This run uses the ASAP7 PDK with modified .lib files. The gates' delay, capacitance and power values were changed, so the results differ from those of the original ASAP7. The other PDK files (.lef, .gds, wire RC) are unchanged.

File: src/rtl/cache_control_if.sv
// Controller-side bundle: CPU request/response, datapath controls and physical memory handshake.
// master drives requests, tag status and pmem_resp; slave is the cache controller.
interface cache_control_if;
   logic mem_read;
   logic mem_write;
   logic mem_resp;
   logic hit;
   logic dirty;
   logic pmem_read;
   logic pmem_write;
   logic pmem_resp;
   logic load_data;
   logic load_tag;
   logic set_valid;
   logic set_dirty;
   logic clear_dirty;
   logic load_lru;
   logic data_sel;
   logic pmem_addr_sel;
   logic cache_hit;
   logic cache_miss;
   logic cache_writeback;

   modport slave (
      input  mem_read, mem_write, hit, dirty, pmem_resp,
      output mem_resp, pmem_read, pmem_write, load_data, load_tag, set_valid,
             set_dirty, clear_dirty, load_lru, data_sel, pmem_addr_sel,
             cache_hit, cache_miss, cache_writeback
   );

   modport master (
      output mem_read, mem_write, hit, dirty, pmem_resp,
      input  mem_resp, pmem_read, pmem_write, load_data, load_tag, set_valid,
             set_dirty, clear_dirty, load_lru, data_sel, pmem_addr_sel,
             cache_hit, cache_miss, cache_writeback
   );
endinterface

File: src/rtl/cache_control.sv
// Write-back cache controller: zero-wait hits, miss -> optional writeback -> allocate -> replay in CHECK.
// Latency: hit same cycle, miss completes one cycle after final pmem_resp; pmem requests held until pmem_resp.
module cache_control (
   input  logic            clk,
   input  logic            rst,
   cache_control_if.slave  bus
);

   typedef enum logic [1:0] {CHECK, WRITEBACK, ALLOCATE} state_t;

   state_t state_q, state_d;
   logic   refill_q, refill_d;

   always_ff @(posedge clk or posedge rst) begin
      if (rst) begin
         state_q  <= CHECK;
         refill_q <= 1'b0;
      end else begin
         state_q  <= state_d;
         refill_q <= refill_d;
      end
   end

   always_comb begin
      state_d             = state_q;
      refill_d            = refill_q;
      bus.mem_resp        = 1'b0;
      bus.pmem_read       = 1'b0;
      bus.pmem_write      = 1'b0;
      bus.load_data       = 1'b0;
      bus.load_tag        = 1'b0;
      bus.set_valid       = 1'b0;
      bus.set_dirty       = 1'b0;
      bus.clear_dirty     = 1'b0;
      bus.load_lru        = 1'b0;
      bus.data_sel        = 1'b0;
      bus.pmem_addr_sel   = 1'b0;
      bus.cache_hit       = 1'b0;
      bus.cache_miss      = 1'b0;
      bus.cache_writeback = 1'b0;

      case (state_q)
         CHECK: begin
            refill_d = 1'b0;
            if (bus.mem_read || bus.mem_write) begin
               if (bus.hit) begin
                  bus.mem_resp  = 1'b1;
                  bus.load_lru  = 1'b1;
                  // The replay after a refill is the same access, so it must not count twice.
                  bus.cache_hit = !refill_q;
                  if (bus.mem_write) begin
                     bus.load_data = 1'b1;
                     bus.set_dirty = 1'b1;
                  end
               end else begin
                  bus.cache_miss = 1'b1;
                  if (bus.dirty) begin
                     bus.cache_writeback = 1'b1;
                     state_d             = WRITEBACK;
                  end else begin
                     state_d = ALLOCATE;
                  end
               end
            end
         end

         WRITEBACK: begin
            bus.pmem_write    = 1'b1;
            bus.pmem_addr_sel = 1'b1;
            if (bus.pmem_resp) begin
               state_d = ALLOCATE;
            end
         end

         ALLOCATE: begin
            bus.pmem_read = 1'b1;
            if (bus.pmem_resp) begin
               bus.load_data   = 1'b1;
               bus.data_sel    = 1'b1;
               bus.load_tag    = 1'b1;
               bus.set_valid   = 1'b1;
               bus.clear_dirty = 1'b1;
               refill_d        = 1'b1;
               state_d         = CHECK;
            end
         end

         default: begin
            state_d  = CHECK;
            refill_d = 1'b0;
         end
      endcase
   end

endmodule

File: src/flat_wrapper.sv
// flat-port wrapper written by rule: the top's interface ports become plain ports
module cache_control_flat 
  (clk, rst, bus_mem_read, bus_mem_write, bus_hit, bus_dirty, bus_pmem_resp, bus_mem_resp, bus_pmem_read, bus_pmem_write, bus_load_data, bus_load_tag, bus_set_valid, bus_set_dirty, bus_clear_dirty, bus_load_lru, bus_data_sel, bus_pmem_addr_sel, bus_cache_hit, bus_cache_miss, bus_cache_writeback);
  cache_control_if bus_i ();
  input  logic clk;
  input  logic rst;
  input wire logic [$bits(bus_i.mem_read)-1:0] bus_mem_read;
  input wire logic [$bits(bus_i.mem_write)-1:0] bus_mem_write;
  input wire logic [$bits(bus_i.hit)-1:0] bus_hit;
  input wire logic [$bits(bus_i.dirty)-1:0] bus_dirty;
  input wire logic [$bits(bus_i.pmem_resp)-1:0] bus_pmem_resp;
  output wire logic [$bits(bus_i.mem_resp)-1:0] bus_mem_resp;
  output wire logic [$bits(bus_i.pmem_read)-1:0] bus_pmem_read;
  output wire logic [$bits(bus_i.pmem_write)-1:0] bus_pmem_write;
  output wire logic [$bits(bus_i.load_data)-1:0] bus_load_data;
  output wire logic [$bits(bus_i.load_tag)-1:0] bus_load_tag;
  output wire logic [$bits(bus_i.set_valid)-1:0] bus_set_valid;
  output wire logic [$bits(bus_i.set_dirty)-1:0] bus_set_dirty;
  output wire logic [$bits(bus_i.clear_dirty)-1:0] bus_clear_dirty;
  output wire logic [$bits(bus_i.load_lru)-1:0] bus_load_lru;
  output wire logic [$bits(bus_i.data_sel)-1:0] bus_data_sel;
  output wire logic [$bits(bus_i.pmem_addr_sel)-1:0] bus_pmem_addr_sel;
  output wire logic [$bits(bus_i.cache_hit)-1:0] bus_cache_hit;
  output wire logic [$bits(bus_i.cache_miss)-1:0] bus_cache_miss;
  output wire logic [$bits(bus_i.cache_writeback)-1:0] bus_cache_writeback;
  assign bus_i.mem_read = bus_mem_read;
  assign bus_i.mem_write = bus_mem_write;
  assign bus_i.hit = bus_hit;
  assign bus_i.dirty = bus_dirty;
  assign bus_i.pmem_resp = bus_pmem_resp;
  assign bus_mem_resp = bus_i.mem_resp;
  assign bus_pmem_read = bus_i.pmem_read;
  assign bus_pmem_write = bus_i.pmem_write;
  assign bus_load_data = bus_i.load_data;
  assign bus_load_tag = bus_i.load_tag;
  assign bus_set_valid = bus_i.set_valid;
  assign bus_set_dirty = bus_i.set_dirty;
  assign bus_clear_dirty = bus_i.clear_dirty;
  assign bus_load_lru = bus_i.load_lru;
  assign bus_data_sel = bus_i.data_sel;
  assign bus_pmem_addr_sel = bus_i.pmem_addr_sel;
  assign bus_cache_hit = bus_i.cache_hit;
  assign bus_cache_miss = bus_i.cache_miss;
  assign bus_cache_writeback = bus_i.cache_writeback;
  cache_control u_core (.clk(clk), .rst(rst), .bus(bus_i));
endmodule
File: config.mk
export PLATFORM = asap7
export DESIGN_NAME = cache_control_flat
export DESIGN_NICKNAME = d
export VERILOG_FILES = /design/src/rtl/cache_control_if.sv /design/src/rtl/cache_control.sv /design/src/flat_wrapper.sv
export SDC_FILE = /design/constraint.sdc
export NUM_CORES = 1
export LEC_CHECK = 0
export ABC_AREA = 1
export BC_NLDM_LIB_FILES = /design/modified/asap7sc7p5t_AO_RVT_FF_nldm_211120.lib /design/modified/asap7sc7p5t_INVBUF_RVT_FF_nldm_220122.lib /design/modified/asap7sc7p5t_OA_RVT_FF_nldm_211120.lib /design/modified/asap7sc7p5t_SIMPLE_RVT_FF_nldm_211120.lib /design/modified/asap7sc7p5t_SEQ_RVT_FF_nldm_220123.lib
export BUFFER_PORTS_ARGS = -buffer_cell BUFx2_ASAP7_75t_R
export CORE_AREA = 1 1 5.1 5.3
export CORNER = BC
export CTS_BUF_LIST = BUFx8_ASAP7_75t_R
export DETAILED_ROUTE_END_ITERATION = 10
export DIE_AREA = 0 0 6.1 6.3
export GPL_TIMING_DRIVEN = 0
export PLACE_DENSITY = 0.64
export SYNTH_ARGS = -nofsm -noshare
export SYNTH_HDL_FRONTEND = slang
export SYNTH_SLANG_ARGS = --single-unit
export TNS_END_PERCENT = 10
File: constraint.sdc
# times in ps, capacitances in fF
create_clock -name clk -period 180 [get_ports clk]
set_clock_uncertainty 10 [all_clocks]
set_input_delay 9 -clock clk [delete_from_list [all_inputs] [get_ports clk]]
set_output_delay 9 -clock clk [all_outputs]
set_load 3 [all_outputs]
File: asap7_excerpts/config.mk
# Some lines of asap7/config.mk
# The design's config.mk overrides what is set with ?=.
export DONT_USE_CELLS          = *x1p*_ASAP7* *xp*_ASAP7*
export DONT_USE_CELLS          += SDF* ICG*
export MIN_ROUTING_LAYER       ?= M2
export MIN_CLK_ROUTING_LAYER   ?= M4
export MAX_ROUTING_LAYER       ?= M7
File: asap7_excerpts/tech.lef
# Some lines of asap7/lef/asap7_tech_1x_201209.lef
LAYER M2
  TYPE ROUTING ;
  DIRECTION HORIZONTAL ;
  WIDTH 0.018 ;
  PITCH 0.045 0.036 ;
END M2
LAYER M3
  TYPE ROUTING ;
  DIRECTION VERTICAL ;
  PITCH 0.036 ;
  WIDTH 0.018 ;
END M3
LAYER M4
  TYPE ROUTING ;
  DIRECTION HORIZONTAL ;
  PITCH 0.048 ;
  WIDTH 0.024 ;
END M4
LAYER M5
  TYPE ROUTING ;
  DIRECTION VERTICAL ;
  PITCH 0.048 ;
  WIDTH 0.024 ;
END M5
LAYER M6
  TYPE ROUTING ;
  DIRECTION HORIZONTAL ;
  PITCH 0.064 ;
  WIDTH 0.032 ;
END M6
LAYER M7
  TYPE ROUTING ;
  DIRECTION VERTICAL ;
  PITCH 0.064 ;
  WIDTH 0.032 ;
  TYPE ROUTING ;
  DIRECTION VERTICAL ;
END M7
# Some lines of asap7/lef/asap7sc7p5t_28_R_1x_220121a.lef
SITE asap7sc7p5t
  CLASS CORE ;
  SIZE 0.054 BY 0.270 ;
END asap7sc7p5t
File: asap7_excerpts/setRC.tcl
# Some lines of asap7/setRC.tcl
# kohm/um and fF/um, for estimates until the routed wires are extracted.
set_layer_rc -layer M2 -resistance 4.62311E-02 -capacitance 1.84542E-01
set_layer_rc -layer M3 -resistance 3.63251E-02 -capacitance 1.53955E-01
set_layer_rc -layer M4 -resistance 2.03083E-02 -capacitance 1.89434E-01
set_layer_rc -layer M5 -resistance 1.93005E-02 -capacitance 1.71593E-01
set_layer_rc -layer M6 -resistance 1.18619E-02 -capacitance 1.76146E-01
set_layer_rc -layer M7 -resistance 1.25311E-02 -capacitance 1.47030E-01
set_wire_rc -signal -resistance 3.23151E-02 -capacitance 1.73323E-01
set_wire_rc -clock -resistance 5.13971E-02 -capacitance 1.44549E-01
File: asap7_excerpts/modified/cells.lib
/* modified .lib: these are not the original PDK's values */
/* An excerpt, not the whole library; the values are the modified ones that the flow read. Cells:
   for some kinds of gate, the type with the most total area after synthesis (run 1). Some cells of
   the worst setup path after synthesis (run 1) are included. Delay tables are given for some arcs
   of that path, cut to the rows and columns near its slews and loads. The other tables are samples,
   cut to their first index points. Units and nominal conditions, the same in each file, are given
   once. Everything else is left out. */
/* /design/modified/asap7sc7p5t_AO_RVT_FF_nldm_211120.lib (modified) */
library (asap7sc7p5t_AO_RVT_FF_nldm_211120) {
  delay_model : table_lookup;
  capacitive_load_unit (1,ff);
  leakage_power_unit : "1pW";
  time_unit : "1ps";
  voltage_unit : "1V";
  nom_voltage : 0.77;
  lu_table_template (delay_template_7x7_x1) {
    variable_1 : input_net_transition;
    variable_2 : total_output_net_capacitance;
  }
  cell (AO22x1_ASAP7_75t_R) {
    area : 0.13122;
    leakage_power () {
      value : 27.3135;
    }
    pin (Y) {
      direction : output;
      function : "(A1 * A2) + (B1 * B2)";
      timing () {
        related_pin : "A1";
        timing_sense : positive_unate;
        timing_type : combinational;
        cell_rise (delay_template_7x7_x1) {
          index_1 ("5, 10");
          index_2 ("0.72, 1.44, 2.88");
          values ( \
            "18.1568, 21.0602, 26.0702", \
            "19.2818, 22.1814, 27.1913" \
          );
        }
      }
    }
    pin (A1) {
      direction : input;
      capacitance : 0.41097;
    }
    pin (A2) {
      direction : input;
      capacitance : 0.446582;
    }
    pin (B1) {
      direction : input;
      capacitance : 0.435091;
    }
    pin (B2) {
      direction : input;
      capacitance : 0.461468;
    }
  }
}
/* /design/modified/asap7sc7p5t_INVBUF_RVT_FF_nldm_220122.lib (modified) */
library (asap7sc7p5t_INVBUF_RVT_FF_nldm_211120) {
  lu_table_template (delay_template_7x7_x1) {
    variable_1 : input_net_transition;
    variable_2 : total_output_net_capacitance;
  }
  power_lut_template (power_template_7x7_x1) {
    variable_1 : input_transition_time;
    variable_2 : total_output_net_capacitance;
  }
  cell (BUFx2_ASAP7_75t_R) {
    area : 0.0729;
    leakage_power () {
      value : 60.885;
    }
    pin (Y) {
      direction : output;
      function : "A";
      timing () {
        related_pin : "A";
        timing_sense : positive_unate;
        timing_type : combinational;
        cell_rise (delay_template_7x7_x1) {
          index_1 ("10, 20");
          index_2 ("1.44, 2.88, 5.76");
          values ( \
            "21.4187, 24.856, 30.9704", \
            "25.4905, 28.9063, 35.0052" \
          );
        }
      }
      internal_power () {
        related_pin : "A";
        rise_power (power_template_7x7_x1) {
          index_1 ("5, 10, 20");
          index_2 ("1.44, 2.88, 5.76");
          values ( \
            "0.128425, 0.134286, 0.140506", \
            "0.124581, 0.129684, 0.135606", \
            "0.121317, 0.124882, 0.128054" \
          );
        }
      }
    }
    pin (A) {
      direction : input;
      capacitance : 0.611665;
    }
  }
  cell (BUFx6f_ASAP7_75t_R) {
    area : 0.1458;
    pin (Y) {
      direction : output;
      function : "A";
      timing () {
        related_pin : "A";
        timing_sense : positive_unate;
        timing_type : combinational;
        cell_rise (delay_template_7x7_x1) {
          index_1 ("5, 10, 20");
          index_2 ("5.76, 11.52, 23.04");
          values ( \
            "19.1887, 23.5655, 31.6044", \
            "21.5235, 25.8624, 33.8979", \
            "25.3301, 29.6878, 37.7721" \
          );
        }
      }
    }
    pin (A) {
      direction : input;
      capacitance : 1.41315;
    }
  }
  cell (INVx1_ASAP7_75t_R) {
    area : 0.04374;
    leakage_power () {
      value : 17.2866;
    }
    pin (Y) {
      direction : output;
      function : "!A";
    }
    pin (A) {
      direction : input;
      capacitance : 0.923017;
    }
  }
  cell (INVx2_ASAP7_75t_R) {
    area : 0.05832;
    pin (Y) {
      direction : output;
      function : "!A";
      timing () {
        related_pin : "A";
        timing_sense : negative_unate;
        timing_type : combinational;
        cell_rise (delay_template_7x7_x1) {
          index_1 ("20, 40, 80");
          index_2 ("1.44, 2.88");
          values ( \
            "6.68975, 9.12295", \
            "8.89218, 12.1104", \
            "11.9414, 16.333" \
          );
        }
      }
    }
    pin (A) {
      direction : input;
      capacitance : 1.78261;
    }
  }
}
/* /design/modified/asap7sc7p5t_OA_RVT_FF_nldm_211120.lib (modified) */
library (asap7sc7p5t_OA_RVT_FF_nldm_211120) {
  lu_table_template (delay_template_7x7_x1) {
    variable_1 : input_net_transition;
    variable_2 : total_output_net_capacitance;
  }
  cell (OAI21x1_ASAP7_75t_R) {
    area : 0.11664;
    leakage_power () {
      value : 69.5967;
    }
    pin (Y) {
      direction : output;
      function : "(!A1 * !A2) + (!B)";
      timing () {
        related_pin : "A1";
        timing_sense : negative_unate;
        timing_type : combinational;
        cell_rise (delay_template_7x7_x1) {
          index_1 ("5, 10, 20");
          index_2 ("0.72, 1.44");
          values ( \
            "6.328, 7.91823", \
            "7.5775, 9.14278", \
            "9.66278, 11.5988" \
          );
        }
      }
    }
    pin (A1) {
      direction : input;
      capacitance : 1.48705;
    }
    pin (A2) {
      direction : input;
      capacitance : 1.2947;
    }
    pin (B) {
      direction : input;
      capacitance : 1.65467;
    }
  }
}
/* /design/modified/asap7sc7p5t_SIMPLE_RVT_FF_nldm_211120.lib (modified) */
library (asap7sc7p5t_SIMPLE_RVT_FF_nldm_250407) {
  lu_table_template (delay_template_7x7) {
    variable_1 : input_net_transition;
    variable_2 : total_output_net_capacitance;
  }
  power_lut_template (power_template_7x7) {
    variable_1 : input_transition_time;
    variable_2 : total_output_net_capacitance;
  }
  cell (AND2x2_ASAP7_75t_R) {
    area : 0.08748;
    cell_leakage_power : 40.2114;
    leakage_power () {
      value : 40.2114;
    }
    pin (Y) {
      direction : output;
      function : "(A * B)";
      internal_power () {
        related_pin : "B";
        rise_power (power_template_7x7) {
          index_1 ("5, 10, 20");
          index_2 ("1.44, 2.88, 5.76");
          values ( \
            "0.294512, 0.304347, 0.313813", \
            "0.290058, 0.298655, 0.309079", \
            "0.284454, 0.289771, 0.300937" \
          );
        }
      }
    }
    pin (A) {
      direction : input;
      capacitance : 0.51463;
    }
    pin (B) {
      direction : input;
      capacitance : 0.52508;
    }
  }
  cell (AND3x1_ASAP7_75t_R) {
    area : 0.08748;
    pin (Y) {
      direction : output;
      function : "(A * B * C)";
      timing () {
        related_pin : "A";
        timing_sense : positive_unate;
        timing_type : combinational;
        cell_rise (delay_template_7x7) {
          index_1 ("5, 10");
          index_2 ("0.72, 1.44");
          values ( \
            "13.4689, 15.6579", \
            "14.5427, 16.7195" \
          );
        }
      }
    }
    pin (A) {
      direction : input;
      capacitance : 0.594523;
    }
    pin (B) {
      direction : input;
      capacitance : 0.557327;
    }
    pin (C) {
      direction : input;
      capacitance : 0.587329;
    }
  }
  cell (NAND2x1_ASAP7_75t_R) {
    area : 0.08748;
    cell_leakage_power : 49.6555;
    leakage_power () {
      value : 49.6555;
    }
    pin (Y) {
      direction : output;
      function : "(!A) + (!B)";
      timing () {
        related_pin : "A";
        timing_sense : negative_unate;
        timing_type : combinational;
        cell_rise (delay_template_7x7) {
          index_1 ("5, 10");
          index_2 ("0.72, 1.44");
          values ( \
            "7.13454, 8.97662", \
            "8.64246, 10.4955" \
          );
        }
      }
    }
    pin (A) {
      direction : input;
      capacitance : 1.2732;
    }
    pin (B) {
      direction : input;
      capacitance : 1.27505;
    }
  }
  cell (TIEHIx1_ASAP7_75t_R) {
    area : 0.04374;
    cell_leakage_power : 0.302696;
    leakage_power () {
      value : 0.302696;
    }
    pin (H) {
      direction : output;
      function : "1";
    }
  }
}
/* /design/modified/asap7sc7p5t_SEQ_RVT_FF_nldm_220123.lib (modified) */
library (asap7sc7p5t_SEQ_RVT_FF_nldm_220123) {
  lu_table_template (delay_template_7x7) {
    variable_1 : input_net_transition;
    variable_2 : total_output_net_capacitance;
  }
  power_lut_template (passive_power_template_7x1) {
    variable_1 : input_transition_time;
  }
  cell (DFFASRHQNx1_ASAP7_75t_R) {
    area : 0.37908;
    leakage_power () {
      value : 78.1751;
    }
    pin (QN) {
      direction : output;
      function : "IQN";
      timing () {
        related_pin : "CLK";
        timing_sense : non_unate;
        timing_type : rising_edge;
        cell_fall (delay_template_7x7) {
          index_1 ("5, 10");
          index_2 ("2.88, 5.76, 11.52");
          values ( \
            "44.4188, 53.5704, 68.3294", \
            "45.8798, 55.0287, 69.7871" \
          );
        }
      }
    }
    pin (CLK) {
      direction : input;
      capacitance : 0.503152;
      internal_power () {
        when : "(!D * !RESETN * !SETN * !QN)";
        rise_power (passive_power_template_7x1) {
          index_1 ("5, 10, 20");
          values ( \
            "0.2007, 0.197796, 0.194983" \
          );
        }
      }
    }
    pin (D) {
      direction : input;
      capacitance : 0.623429;
    }
    pin (RESETN) {
      direction : input;
      capacitance : 0.802909;
    }
    pin (SETN) {
      direction : input;
      capacitance : 1.16446;
    }
    ff (IQN,IQNN) {
      clear : "!SETN";
      clocked_on : "CLK";
      next_state : "!D";
      preset : "!RESETN";
    }
  }
}
The following results are with the modified .lib, not the original.
# Word-level counts from Yosys, hierarchy flattened
# Cells that the tools add are included.
# totals
reg_bits,3
latchBits,0
ramBits,0
rom_bits,0
out_inout_bits,14
elab_cells,44
memories,0
# op_classes
addsub,0
n_mul,0
div_mod_pow,0
order_cmp,0
n_eq_ne,6
shift,0
muxes,30
n_bitwise,1
n_reduce_logical,5
# ops
op,n
2-to-1 mux 1 bit,22
2-to-1 mux 2 bit,5
"inequality test 2 bit, second input constant",3
one-hot mux 2 bit (3 select lines),1
one-hot mux 1 bit (2 select lines),2
AND reduction 4 bit,1
"equality test 2 x 1 -> 1 bit, second input constant",1
"equality test 2 bit, second input constant",1
logical NOT 2 bit,1
"inequality test 2 x 1 -> 1 bit, second input constant",1
AND reduction 2 bit,1
logical NOT 1 bit,1
logical OR 1 bit,1
NOT 1 bit,1

# Longest topological paths before layout
# Gate-level depths: netlist (run 1).
# logic_depth
ltp_word,4
ltp_mapped,5

# Worst setup path before layout (run 1)
# No wires, ideal clock.
# synth_path
path_kind,register to output
start,register u_core.state_q[1]
end,output bus_data_sel
arrival_time_ps,120.5
path_slack_ps,40.5
path_stages_with_launch,5
path_buffers,2
path_cell_list,DFFASRHQNx1 -> INVx2 -> AND3x1 -> BUFx6f -> BUFx2
# synth_via
elab_chain_cells,2
# synth_rtl
item,line_no,rtl
from (decl),cache_control.sv:11,"state_t state_q, state_d;"
from (signal assigned),cache_control.sv:19,state_q <= state_d;
equality test 2 bit,n/a,
2-to-1 mux 1 bit,n/a,
to (decl),flat_wrapper.sv:21,output wire logic [$bits(bus_i.data_sel)-1:0] bus_data_sel;
# No other way between the ends.

# Final worst setup path (run 1)
# layout_path
start,register u_core.state_q[1]
end,output bus_data_sel
# layout_via
elab_chain_cells,2
# layout_rtl
item,line_no,rtl
equality test 2 bit,cache_control.sv:42,case (state_q)
2-to-1 mux 1 bit,cache_control.sv:42,
# No other way between the ends.

# The excerpt's cells in the synthesized netlist (run 1)
# synth_cell_usage
cell,n,total_area_um2
DFFASRHQNx1,3,1.137
AND2x2,6,0.525
BUFx2,5,0.364
AND3x1,4,0.350
OAI21x1,3,0.350
INVx1,6,0.262
NAND2x1,3,0.262
BUFx6f,1,0.146
AO22x1,1,0.131
INVx2,1,0.058
TIEHIx1,1,0.044
other types (4),4,0.437
all cells,38,4.068

# Cell delays on the worst setup path before layout (run 1)
# No wires, ideal clock.
# synth_launch
path_kind,register to output
launch_clock_arrival_ps,0.0
# synth_arcs
cell,pins,edge_in_out,in_slew_ps,fanout,load_fF,cell_delay_ps,out_arrival_ps
DFFASRHQNx1,CLK to QN,rise to fall,0.0,5,3.93,46.3,46.3
INVx2,A to Y,fall to rise,30.2,3,1.73,8.4,54.7
AND3x1,A to Y,rise to rise,10.0,1,1.41,16.6,71.3
BUFx6f,A to Y,rise to rise,11.4,6,6.13,22.4,93.7
BUFx2,A to Y,rise to rise,14.2,1,3.00,26.8,120.5
# synth_capture
arrival_time_ps,120.5
t_required_ps,161.0
path_slack_ps,40.5

The following results are with the modified .lib, not the original.
==> flow_metrics.tcl, run 1 <==
set metrics [dict create \
    status "finished, violations left" \
    violations "negative setup slack" \
    maxCapViolations 0 \
    synth_seq_cells 3 \
    crit_family "buffers and inverters" \
    initial_utilization_pct 24.80 \
    areaGrowthSynthToFinish_pct 100.7 \
    gr-total-overflow 0 \
    critPathBufInv 3 \
    slowest_delay_ps 51 \
    final_cell_area_sq_um 8.165 \
    root_buffer "BUFx8" \
    cp-start-kind "flip-flop" \
    synthCells 38 \
    synthXorXnorAreaFrac_pct 0 \
    avgSynthCellArea_sq_um 0.1071 \
    hold_ws_ps 7.386 \
    fmax_mhz 5207 \
    clk_path_buf_depth 2 \
    remaining_drc_errors 0 \
    synth_area_sq_um 4.068 \
    slew_viol_final 0 \
    cts_setup_buffers 0 \
    synthAdderAreaFrac_pct 0 \
    min_path_cells 4 \
    yosys.area_share.simple_pct 27.96 \
    vias 411 \
    crit_arrival_ps 173 \
    synth_compound_area_share_pct 22.58 \
    postSynth.asyncResetShare_pct 100.0 \
    num_antenna_cells 0 \
    hold_viol 0 \
    finalWorstSetupSlack_ps -12.06 \
    cts.htree.levels 1 \
    cp-end-kind "output pin" \
    rsz0062_at_grt "yes" \
    synth_top_flop_cell "DFFASRHQNx1" \
    cp-startpoint "u_core.state_q[1]" \
    die_width_um 6.100 \
    synthTopCellsByCount "AND2x2 (6), INVx1 (6), BUFx2 (5)" \
    worstPathMaxFanout 6 \
    grtUsageTotal_pct 3.946 \
    io-pin-count 21 \
    synthTopCellsByArea "DFFASRHQNx1 (28%), AND2x2 (13%), BUFx2 (9.0%)" \
    whs_endpoint "u_core.refill_q" \
    ys_types 15 \
    wl_um 105 \
    yosys_warnings 1 \
    cp_data_required_time_ps 161 \
    synth_comb_area_leader "simple AND/OR/NAND/NOR gates" \
    synth_top_area_cell "DFFASRHQNx1" \
    fillers 98 \
    regToRegSetupSlack_ps 34 \
    grt_first_pass_wirelength_um 182 \
    placed_cell_area_sq_um 6.488 \
    cts_sinks 3 \
    clk_latency_ps 48 \
    slew_headroom_pct 87.69 \
    path_cells "INVx2, AND3x2, BUFx3, BUFx6f" \
    fin_crit_sh_pct 106.7 \
    portBuffers 20 \
    layoutNonFillerInstCount 101 \
    dp_worst_setup_slack_ps 19.56 \
    crit_type "flip-flop to output pin" \
    slowest_stage "DFFASRHQNx1" \
    cts_tree "done" \
    final_antenna_net_count 0 \
    cts_inserted_buffers 3 \
    die_h_um 6.300 \
    grt_max_degree 8 \
    drtIter0Drc 16 \
    finalSetupViolCount 8 \
    peakVddDrop_v 0.006085 \
    min_period_ps 192.1 \
    viasPerCell 4.069 \
    hold_start "bus_pmem_resp" \
    worstRegToRegCells 6 \
    worst_slew_pin_slew_ps 39.40 \
    clk_pin_slew_ps 10 \
    fp.coreArea_sq_um 16.40 \
    r2r_end "u_core.state_q[1]" \
    hold_class "input pin to flip-flop" \
    grt_pass1_vias 408 \
    wire_per_inst_um 1.040 \
    hpwlAfterDp_um 86.20 \
    die-area_sq_um 38.43 \
    synth_top_area_share_pct 27.96 \
    layout-drive-gt1-share_pct 66.20 \
    power_density_mw_per_mm2 29670 \
    drt_first_pass_iters 2 \
    timing.rr.start "u_core.state_q[0]" \
    fin_nets 79 \
    gp_congestion 0.4573 \
    num_rows 15 \
    yosysSeqAreaShare_pct 27.96 \
    place_inst 90 \
    power_leakage_nw 3.182 \
]
==> area by class of cell <==
| cell class | instances | area [sq um] | share of cell area, % |
|---|---|---|---|
| clock inverters | 1 | 0.04374 | 0.5357 |
| clock buffers | 3 | 0.5249 | 6.429 |
| well taps | 30 | 0.8748 | 10.71 |
| tie cells | 3 | 0.1312 | 1.607 |
| flip-flops and latches | 3 | 1.137 | 13.93 |
| plain buffers | 5 | 0.5540 | 6.786 |
| inverters | 7 | 0.3208 | 3.929 |
| multi-input cells | 21 | 2.070 | 25.36 |
| repair buffers | 28 | 2.508 | 30.71 |
==> registers in the layout, summed over array words and instances (netlist names) <==
| name | cells |
|---|---|
| u_core.state_q | 2 |
| u_core.refill_q | 1 |
==> worst max-delay path by stage <==
stage	end	slack [ps]	cells after the start
final	bus_data_sel	-12	4
after floorplan	bus_data_sel	41	4
after CTS	bus_mem_resp	-13	4
after global routing	bus_mem_resp	-17	4
after global placement	bus_data_sel	22	5
after detailed placement	bus_data_sel	20	5
==> report_power, final <==
| part | leakage, nW | internal [mW] | switching [mW] |
|---|---|---|---|
| clock | 0.328 | 0.0434 | 0.0179 |
| combinational | 2.72 | 0.0615 | 0.0889 |
| sequential | 0.132 | 0.0191 | 0.0114 |
==> kinds of logic after synthesis <==
| logic type | after synthesis |
|---|---|
| AND/OR/NAND/NOR | 13 |
| buffers and inverters | 13 |
| AO/OA/AOI/OAI | 8 |
| flip-flops | 3 |
| other | 1 |
==> cell usage in the layout, fill, tap and decap left out, drive strengths merged, types with 2 or more instances in the layout <==
cell / count
AND2: 6
AND3: 4
AO21: 2
BUF: 36
DFFASRHQN: 3
INV: 8
NAND2: 3
OAI21: 3
TIEHI: 3
==> through the flow <==
| stage | TNS (ps) | power [mW] | utilization [%] |
|---|---|---|---|
| 2_1_floorplan | 0 | 0.1251 | - |
| 3_3_place_gp | 0 | 0.1570 | 39.56 |
| 3_5_place_dp | 0 | 0.1587 | 39.56 |
| 4_1_cts | -73.30 | 0.2440 | 49.69 |
| 5_1_grt | -110.0 | 0.2544 | 49.78 |
| 6_report | -70.23 | 0.2422 | 49.78 |
==> metal layers <==
layer  wire length (um)  global-route usage [%]  vias to the layer above
M7                    0                       0                        -
M6                    0                       0                        0
M5                    6                   3.482                        0
M4                   14                   1.835                       12
M3                   49                   7.242                       31
M2                   34                   6.989                      192
M1                    -                       -                      176
==> what timing repair did <==
action	in CTS	in global routing
pin swaps	1	0
hold endpoints to repair	6	0
hold buffers	8	0
endpoints found under the setup margin	9	11
gates cloned	0	0
gates resized for setup	22	1
==> worst register-to-register path, stage delays in order (launching register included) <==
cell         delay (ps)
DFFASRHQNx1          52
INVx1                 7
AND2x2               18
OAI21x1              11
NAND2x1               8
OAI21x1               7
BUFx2                20
Note: power is estimated with default switching activity, not from simulation.
==> run 2: changes to the inputs <==
Settings changed: CELL_PAD_IN_SITES_DETAIL_PLACEMENT from default to 0, CELL_PAD_IN_SITES_GLOBAL_PLACEMENT from default to 2, CORE_AREA 1 1 5.1 5.3 to default, CORE_UTILIZATION from default to 23, DIE_AREA 0 0 6.1 6.3 to default, PLACE_DENSITY 0.64 to 0.92.
The following results are with the modified .lib, not the original.
==> flow_metrics.tcl, run 2 (same netlist as run 1, synthesis figures left out) <==
set metrics [dict create \
    crit_arrival_ps 173 \
    min_period_ps 192.1 \
    layoutNonFillerInstCount 101 \
    num_antenna_cells 0 \
    root_buffer "BUFx8" \
    multiInputGateArea_sq_um 2.172 \
    largest_register_ff_count 2 \
    rsz0062_at_grt "yes" \
    portBuffers 20 \
    power_density_mw_per_mm2 29290 \
    hold_ws_ps 7.873 \
    hpwlAfterDp_um 82.80 \
    viasPerCell 3.970 \
    final_antenna_net_count 0 \
    drtIter0Drc 5 \
    reg_top3 "u_core.state_q (2), u_core.refill_q (1)" \
    fillers 115 \
    fin_total_pwr_uw 245.5 \
    slew_headroom_pct 87.42 \
    die-area_sq_um 38.50 \
    finalSetupViolCount 8 \
    timing.rr.start "u_core.state_q[0]" \
    initial_utilization_pct 24.16 \
    cp_data_required_time_ps 161 \
    maxCapViolations 0 \
    fmax_mhz 5205 \
    cts_sinks 3 \
    dp_worst_setup_slack_ps 20.36 \
    die_h_um 6.205 \
    violations "negative setup slack" \
    die_width_um 6.205 \
    slew_viol_final 0 \
    cp-startpoint "u_core.state_q[0]" \
    clk_path_buf_depth 2 \
    power_leakage_nw 3.332 \
    cts_inserted_buffers 3 \
    critPathCapture "bus_mem_resp" \
    final_util_pct 49.78 \
    hold_viol 0 \
    remaining_drc_errors 0 \
    worstRegToRegCells 6 \
    fin_nets 79 \
    wire_per_inst_um 0.9307 \
    crit_type "flip-flop to output pin" \
    regMostFlops "u_core.state_q" \
    clk_latency_ps 47 \
    cp-end-kind "output pin" \
    fin_setup_tns_ps -53.93 \
    fin_crit_sh_pct 106.7 \
    cp-start-kind "flip-flop" \
    layout-drive-gt1-share_pct 66.20 \
    io-pin-count 21 \
    areaGrowthSynthToFinish_pct 106.1 \
    r2r_end "u_core.state_q[1]" \
    regArea_sq_um 1.137 \
    status "finished, violations left" \
    worstPathMaxFanout 7 \
    place_inst 90 \
    peakVddDrop_v 0.005526 \
    cts.htree.levels 1 \
    finalWorstSetupSlack_ps -12.11 \
    placed_cell_area_sq_um 6.488 \
    grtUsageTotal_pct 3.614 \
    final_cell_area_sq_um 8.384 \
    num_rows 15 \
    hold_class "input pin to flip-flop" \
    fp.coreArea_sq_um 16.84 \
    drt_first_pass_iters 2 \
    clk_pin_slew_ps 10 \
    final_common_cell "BUFx2" \
    cts_tree "done" \
    regToRegSetupSlack_ps 34 \
    gr-total-overflow 0 \
    worst_slew_pin_slew_ps 40.24 \
    grt_max_degree 8 \
    wl_um 94 \
    grt_pass1_vias 420 \
    mostFrequentLayoutCells "BUFx2 (20), BUFx6f (10), INVx1 (7), AND2x2 (6)" \
    grt_first_pass_wirelength_um 163 \
    gp_congestion 0.4583 \
    vias 401 \
]
run 2: routing by layer:
| metal | up-vias | track usage (%) | wire length [um] |
|---|---|---|---|
| M1 | 176 | - | - |
| M4 | 9 | 1.288 | 11 |
| M7 | - | 0 | 0 |
| M2 | 193 | 6.955 | 32 |
| M5 | 0 | 3.121 | 9 |
| M3 | 23 | 6.601 | 41 |
| M6 | 0 | 0 | 0 |
run 2: cell type report:
| type | count | share of cell area [%] |
|---|---|---|
| Clock inverter | 1 | 0.5217 |
| Tap cell | 30 | 10.43 |
| Inverter | 7 | 3.826 |
| Tie cell | 3 | 1.565 |
| Buffer | 5 | 8.000 |
| Clock buffer | 3 | 6.261 |
| Timing Repair Buffer | 28 | 29.91 |
| Multi-Input combinational cell | 21 | 25.91 |
| Sequential cell | 3 | 13.57 |
run 2: repair_timing:
item / 4_1_cts / 5_1_grt
pin swaps: 1 / 0
hold endpoints to repair: 6 / 0
hold buffers: 8 / 0
resized for setup: 22 / 4
endpoints found under the setup margin: 9 / 9
setup buffers: 0 / 0
run 2: worst min-delay path by stage:
stage / startpoint / end / slack (ps) / cells after the start
floorplan: rst / u_core.refill_q / -12 / 1
global placement: rst / u_core.refill_q / 8 / 2
detailed placement: rst / u_core.refill_q / 9 / 2
CTS: bus_pmem_resp / u_core.refill_q / 7 / 4
global route: bus_mem_read / u_core.state_q[1] / 10 / 6
finish: bus_mem_read / u_core.state_q[1] / 8 / 6
run 2: report_power, final:
group | switching, mW | total, mW | internal, mW
registers | 0.0114 | 0.0305 | 0.0191
clock network | 0.0169 | 0.0603 | 0.0434
logic | 0.0900 | 0.155 | 0.0647
total | 0.118 | 0.246 | 0.127
run 2: critical path: stages, from the launching register on:
cell and delay [ps]:
DFFASRHQNx1 53, AND3x1 20, OA21x2 16, BUFx6f 18
BUFx6f 18
